### config.mk
export PLATFORM = ihp-sg13g2
export DESIGN_NAME = dmem_responder
export DESIGN_NICKNAME = d
export VERILOG_FILES = /design/src/rtl/dmem_responder.sv
export SDC_FILE = /design/constraint.sdc
export NUM_CORES = 2
export LEC_CHECK = 0
export BUFFER_PORTS_ARGS = -buffer_cell sg13g2_buf_2
export CAP_MARGIN = 20
export CORE_MARGIN = 25
export CORE_UTILIZATION = 40
export CTS_CLUSTER_SIZE = 4
export DETAILED_ROUTE_END_ITERATION = 6
export PLACE_DENSITY_LB_ADDON = 0.1
export SLEW_MARGIN = 5
export SYNTH_ARGS = -nofsm -noshare
export SYNTH_HDL_FRONTEND = slang
export SYNTH_SLANG_ARGS = --single-unit
### constraint.sdc
create_clock -name Clock -period 1.8 [get_ports Clock]
set_clock_uncertainty 0.05 [all_clocks]
set_input_delay 0.09 -clock Clock [delete_from_list [all_inputs] [get_ports Clock]]
set_output_delay 0.09 -clock Clock [all_outputs]
set_load 0.05 [all_outputs]
### src/rtl/dmem_responder.sv
// ----------------------------------------------------------------------------
// dmem_responder
//
// Memory-side responder for the MEM stage of the pipelined CPU. It accepts one
// request at a time over a valid/ready handshake. Each request is held for
// LATENCY wait states. The responder then commits a byte-enabled write or
// returns read data with a single-cycle response strobe. While a request is
// outstanding it drives a stall that holds the pipeline.
//
// Parameters
//   LATENCY     wait-state cycles between acceptance and response (0..15)
//   DEPTH_LOG2  word-address width; array holds 2**DEPTH_LOG2 32-bit words
//
// Ports
//   Clock       in   single clock, rising edge
//   Resetn      in   synchronous reset, active HIGH despite the legacy name
//   req_valid   in   MEM stage has a request (held until the response cycle)
//   req_we      in   1 = write, 0 = read
//   req_addr    in   word address
//   req_wdata   in   write data
//   req_be      in   write byte enables, bit i -> bits [8i+7:8i]
//   req_ready   out  request can be accepted this cycle (IDLE only)
//   resp_valid  out  one-cycle completion strobe
//   resp_rdata  out  read data, held until the next read completes
//   mem_stall   out  pipeline hold: req_valid && !resp_valid
// ----------------------------------------------------------------------------
module dmem_responder #(
    parameter int unsigned LATENCY    = 2,
    parameter int unsigned DEPTH_LOG2 = 5
) (
    input  logic                  Clock,
    input  logic                  Resetn,
    input  logic                  req_valid,
    input  logic                  req_we,
    input  logic [DEPTH_LOG2-1:0] req_addr,
    input  logic [31:0]           req_wdata,
    input  logic [3:0]            req_be,
    output logic                  req_ready,
    output logic                  resp_valid,
    output logic [31:0]           resp_rdata,
    output logic                  mem_stall
);

    localparam int unsigned DEPTH   = 1 << DEPTH_LOG2;
    localparam logic [3:0]  LAT_CNT = 4'(LATENCY);

    typedef enum logic [1:0] {
        IDLE,
        WAIT,
        RESP
    } state_t;

    state_t                state;
    state_t                state_next;
    logic [3:0]            counter;
    logic [3:0]            counter_next;
    logic                  accept;
    logic                  commit;

    logic                  cap_we;
    logic [DEPTH_LOG2-1:0] cap_addr;
    logic [31:0]           cap_wdata;
    logic [3:0]            cap_be;

    logic                  op_we;
    logic [DEPTH_LOG2-1:0] op_addr;
    logic [31:0]           op_wdata;
    logic [3:0]            op_be;

    logic [31:0]           mem [DEPTH];

    // Next-state and handshake logic
    always_comb begin
        state_next   = state;
        counter_next = counter;
        accept       = 1'b0;
        case (state)
            IDLE: begin
                if (req_valid) begin
                    accept = 1'b1;
                    if (LATENCY == 0) begin
                        state_next = RESP;
                    end else begin
                        state_next   = WAIT;
                        counter_next = LAT_CNT;
                    end
                end
            end
            WAIT: begin
                counter_next = counter - 4'd1;
                if (counter == 4'd1) begin
                    state_next = RESP;
                end
            end
            RESP: begin
                state_next = IDLE;
            end
            default: begin
                state_next = IDLE;
            end
        endcase
    end

    // The memory operation happens on the edge that enters RESP.
    assign commit = (state_next == RESP) && (state != RESP);

    // With LATENCY=0 the commit edge is also the accept edge. In that case
    // the capture registers are not loaded yet, so the live request is used.
    assign op_we    = (state == IDLE) ? req_we    : cap_we;
    assign op_addr  = (state == IDLE) ? req_addr  : cap_addr;
    assign op_wdata = (state == IDLE) ? req_wdata : cap_wdata;
    assign op_be    = (state == IDLE) ? req_be    : cap_be;

    always_ff @(posedge Clock) begin
        if (Resetn) begin
            state      <= IDLE;
            counter    <= '0;
            cap_we     <= 1'b0;
            cap_addr   <= '0;
            cap_wdata  <= '0;
            cap_be     <= '0;
            resp_rdata <= '0;
            for (int unsigned i = 0; i < DEPTH; i++) begin
                mem[DEPTH_LOG2'(i)] <= '0;
            end
        end else begin
            state   <= state_next;
            counter <= counter_next;
            if (accept) begin
                cap_we    <= req_we;
                cap_addr  <= req_addr;
                cap_wdata <= req_wdata;
                cap_be    <= req_be;
            end
            if (commit) begin
                if (op_we) begin
                    for (int unsigned b = 0; b < 4; b++) begin
                        if (op_be[b]) begin
                            mem[op_addr][8*b +: 8] <= op_wdata[8*b +: 8];
                        end
                    end
                end else begin
                    resp_rdata <= mem[op_addr];
                end
            end
        end
    end

    assign req_ready  = (state == IDLE);
    assign resp_valid = (state == RESP);
    assign mem_stall  = req_valid && !resp_valid;

endmodule

Yosys cells after proc, flatten, opt, wreduce, memory -nomap -nowiden --
Memory sizes are Yosys's and may differ from the RTL's. A register that Yosys moved wholly into a read port is not among the register bits. Cells that the tools add are included.
Storage, ports and cells: bits in registers 48, bits in writable memories 1024, input bits 45, output and inout port bits 35, word-level logic and storage cells 59, memories kept 1
Memories:
- mem | depth 32, bits a word 32, read ports 1, clocked after Yosys merged registers in 1, wr ports 32, line 70 | logic [31:0] mem [DEPTH];
Cells by class: $add $sub $neg 1, eq/ne operators 6, multiplexer cells 36, bitwise gates (word level) 1, reductions and logical operators 8
Operators by type and width (count):
- $mux W32 | 2
- $reduce_or A32 Y1 | 1
- $mux W1 | 25
- $mux W4 | 3
- $mux W5 | 2
- $pmux W4 S2 | 1
- $eq A2 B2 Y1 const B | 2
- $eq A4 B1 Y1 const B | 1
- $mux W2 | 2
- $ne A2 B2 Y1 const B | 2
- $pmux W2 S2 | 1
- $reduce_and A2 Y1 | 2
- $sub A4 B1 Y4 const B | 1
- $eq A2 B1 Y1 const B | 1
- $logic_and A1 B1 Y1 | 2
- $logic_not A2 Y1 | 1
- $reduce_bool A2 Y1 | 1
- $logic_not A1 Y1 | 1
- $not A1 Y1 | 1

Longest topological paths before layout --
depth in word-level cells 10, mapped depth 16, mapped depth without buffers 9

Worst setup path after synthesis --
Ideal clock, no wire load.
path type register to register, from register state[1], to register resp_rdata[6], read port of mem, data arrival time 1423 ps, setup slack 191 ps, cell stages (with the launch flop) 14, clock period less this slack 1609 ps, cell sequence dfrbpq_1 > buf_16 > or2_1 > buf_8 > inv_16 > mux2_1 > buf_8 > nand2_1 > buf_16 > buf_4 > a21oi_1 > or4_1 > nor3_1 > a221oi_1
Between the ends: longest elaborated chain between the ends 5
Ends and longest elaborated chain:
- start, declared | line 53 | state_t state;
- start signal, assigned | line 127 | state <= state_next;
- $eq A2 B1 Y1 (tied with other cells) | line 77 | case (state)
- $pmux W2 S2 | line 77
- $eq A2 B2 Y1 | line 105 | assign commit = (state_next == RESP) && (state != RESP);
- $logic_and A1 B1 Y1 | line 105
- $reduce_and A2 Y1 (no line)
- end, declared | line 40 | output logic [31:0] resp_rdata,
Several ways; a longest one is shown, not always the timed one. A chain may end at the register's enable or synchronous reset.

Worst setup path in the final report --
from register state[1], to register resp_rdata[16], read port of mem
Same word-level chain as after synthesis.

==> results.json <==
{
  "status": "finished with violations",
  "violations": "fanout limit, setup timing",
  "gp_congestion": 0.4964,
  "synth_ff_type": "dfrbpq_1",
  "cp-start-kind": "flip-flop",
  "grt_overflow_total": 0,
  "finalCriticalPeriod_ns": 1.846,
  "port-buffer-count": 79,
  "synth_comb_area_leader": "compound AO/OA/AOI/OAI gates",
  "postRouteAntennaNets": 0,
  "ys_ff_latch": 1104,
  "final_layout_size_suffix_gt1_share_pct": 18.92,
  "wl_per_cell_microns": 32.92,
  "clk_pin_slew_ns": 0.02,
  "metal3_usage_pct": 18.44,
  "taps": 0,
  "synthMuxAreaShare_pct": 0.2266,
  "synth-compound-area-share_pct": 18.99,
  "seqCellArea_sq_mm": 0.05408,
  "postLayoutSetupSlackWorst_ns": -0.04647,
  "drt_wl_total_microns": 249200,
  "groute.layer.metal2.usage_pct": 24.31,
  "numClockSinks": 1104,
  "fmax_mhz": 541.6,
  "multi_input_area_sq_mm": 0.03390,
  "crit_end": "resp_rdata[16]$_SDFFE_PP0P_",
  "period_share_pct": 102.6,
  "grt_pass1_vias": 47152,
  "tightest_slew_ns": 0.5156,
  "r2r-end": "resp_rdata[16]$_SDFFE_PP0P_",
  "cp.arrival_ns": 2.11,
  "drt_iter0_markers": 2527,
  "die_y_microns": 546.2,
  "rsz0062_at_grt": "yes",
  "drc_errors": 0,
  "grt_most_used_layer": "Metal2",
  "ir_worst_vdd_mv": 23.93,
  "antenna_cells": 0,
  "drv_fanout": 1,
  "die_area_sq_mm": 0.2983,
  "cts_buffer_depth": 4,
  "fin_nets": 7573,
  "relSlewSlack_pct": 79.44,
  "cp.required_ns": 2.06,
  "rr_worst_depth": 12,
  "slew_violations": 0,
  "crit_path_start": "state[1]$_SDFF_PP0_",
  "synth_cells": 5458,
  "stdcell_count": 7570,
  "final_core_util_pct": 54.05,
  "synth_seq_area_share_pct": 54.93,
  "numCtsBuffers": 357,
  "dp_hpwl_microns": 187700,
  "antenna_found_initial": 3,
  "hold_path_class": "input port to flip-flop",
  "synth-simple-area-share_pct": 14.30,
  "drtPass1Iterations": 5,
  "syn_area_per_cell_sq_um": 18.04,
  "cts_tree": "built",
  "via_per_inst": 6.077,
  "synth_area_sq_mm": 0.09849,
  "boundaryPins": 80,
  "cts-root-buf": "buf_16",
  "htree_levels": 6,
  "place_inst": 7090,
  "critPathKind": "flip-flop to flip-flop",
  "r2r_setup_slack_ns": -0.05,
  "pre_cts_slack_ns": -0.3416,
  "syn_to_final_growth_pct": 33.58,
  "coreArea_sq_mm": 0.2434,
  "synth_xor_area_share_pct": 0.01474,
  "synth_warnings": 1,
  "start_util_pct": 40.46,
  "grt_pass1_wl_microns": 363000,
  "drv_cap": 0,
  "grt_util_all_layers_pct": 10.59,
  "end_kind": "flip-flop",
  "die_x_microns": 546.2,
  "cellPowerDensity_mw_per_mm2": 614.5,
  "finalSetupViolCount": 8,
  "via_count": 46005,
  "synth_cell_types": 36,
  "p_leak_nw": 8056,
  "rows": 130,
  "hold_viol_final": 0,
  "grt_max_degree": 17,
  "clkLatencyLatePin_ns": 0.45,
  "r2r_start": "state[1]$_SDFF_PP0_",
  "fillCellCount": 13143,
  "use_metal4_pct": 0.1122,
  "critical_path_peak_fanout": 7
}
==> critical path: stages (launching register included) <==
cell and delay, ns:
dfrbpq_1 0.17, or2_2 0.18, buf_8 0.11, a21o_1 0.14
buf_8 0.11, buf_16 0.09, buf_16 0.07, buf_16 0.07
a22oi_1 0.10, a21oi_2 0.10, or4_1 0.26, nor3_2 0.16
a221oi_1 0.10
==> stage by stage <==
| step | total power, mW | setup TNS (ns) | area, sq um | hold slack (ns) |
|---|---|---|---|---|
| floorplan | 35.47 | 0 | 106500 | 0.1458 |
| global placement | 37.19 | -4.701 | 110400 | 0.2255 |
| detailed placement | 37.19 | -7.152 | 110500 | 0.2305 |
| CTS | 80.75 | -0.1878 | 129900 | 0.03796 |
| global route | 82.52 | -3.712 | 131600 | 0.04827 |
| finish | 80.84 | -0.1382 | 131600 | 0.1658 |
==> synth_stat cells, drive strengths merged, types with 4 or more instances <==
master | instances | area, sq um
nand3 | 877 | 7956
a21oi | 330 | 2994
buf | 748 | 11100
nor2 | 39 | 377.4
or4 | 33 | 479.0
inv | 40 | 261.3
nand2 | 523 | 3865
dfrbpq | 1104 | 54080
a22oi | 514 | 5576
nand2b | 11 | 110.7
o21ai | 1026 | 9308
nor2b | 10 | 90.72
and2 | 49 | 444.5
a21o | 27 | 342.9
or2 | 4 | 38.10
a221oi | 33 | 479.0
mux2 | 12 | 223.2
nor3 | 72 | 667.7
==> worst min-delay path by stage <==
stage / startpoint / end / slack, ns / cells after the start
after floorplan: req_addr[4] / cap_addr[4]$_SDFFE_PP0P_ / 0.15 / 2
after global placement: mem[30][2]$_SDFFCE_PN0P_ / mem[30][2]$_SDFFCE_PN0P_ / 0.23 / 2
after detailed placement: mem[29][21]$_SDFFCE_PN0P_ / mem[29][21]$_SDFFCE_PN0P_ / 0.23 / 2
after CTS: req_wdata[30] / cap_wdata[30]$_SDFFE_PP0P_ / 0.04 / 4
after global routing: req_wdata[21] / cap_wdata[21]$_SDFFE_PP0P_ / 0.05 / 4
final: req_wdata[21] / cap_wdata[21]$_SDFFE_PP0P_ / 0.17 / 4
==> power breakdown <==
part / total (mW) / internal (mW) / switching (mW)
clock network: 43.6 / 32.3 / 11.3
registers: 33.4 / 33.4 / 0.0380
logic: 3.86 / 1.42 / 2.44
==> area by class of cell <==
cell class / count / share of cell area [%]
sequential: 1104 / 41.11
timing repair buffer: 1356 / 13.00
inverter: 40 / 0.1986
clock buffer: 401 / 13.83
multi-input combinational: 3565 / 25.77
tie: 1104 / 6.090
==> sequential cells by signal, summed over array words and instances, names as in the netlist <==
signal	flops
cap_we	1
counter	4
mem	1024
resp_rdata	32
cap_wdata	32
cap_addr	5
cap_be	4
state	2
==> cell families after synthesis <==
family / count (synthesis)
mux: 12
flops: 1104
compound gates: 1930
xor+xnor: 1
other cells: 1
buf+inv: 788
simple gates: 1622
==> placed cells by master, fill, tap and decap left out, types with 42 or more instances in the layout <==
cell type / instances
buf_8: 203
nand3_1: 877
nor3_2: 42
nand2_2: 45
buf_4: 261
nand2_1: 478
a21oi_1: 248
o21ai_1: 1026
dfrbpq_1: 1104
a21oi_2: 82
buf_2: 322
buf_16: 428
and2_1: 46
buf_1: 494
dlygate4sd3_1: 49
tiehi: 1104
a22oi_1: 514
==> per-layer routing <==
layer / part of all wire [%] / wire length, microns / vias to the layer above
Metal3: 47 / 117700 / 825
Metal4: 2.2 / 5373 / 22
Metal1: - / - / 23594
Metal2: 51 / 126000 / 21564
Metal5: 0.063 / 156 / -
==> what timing repair did <==
| action | in CTS | in global routing |
|---|---|---|
| setup endpoints to repair | 167 | 486 |
| endpoints found under the hold margin | 336 | 0 |
| hold buffers | 49 | 0 |
| setup buffers | 7 | 29 |
| gates resized for setup | 79 | 236 |
| pin swaps | 34 | 128 |
Power figures use the tool's default switching activity.
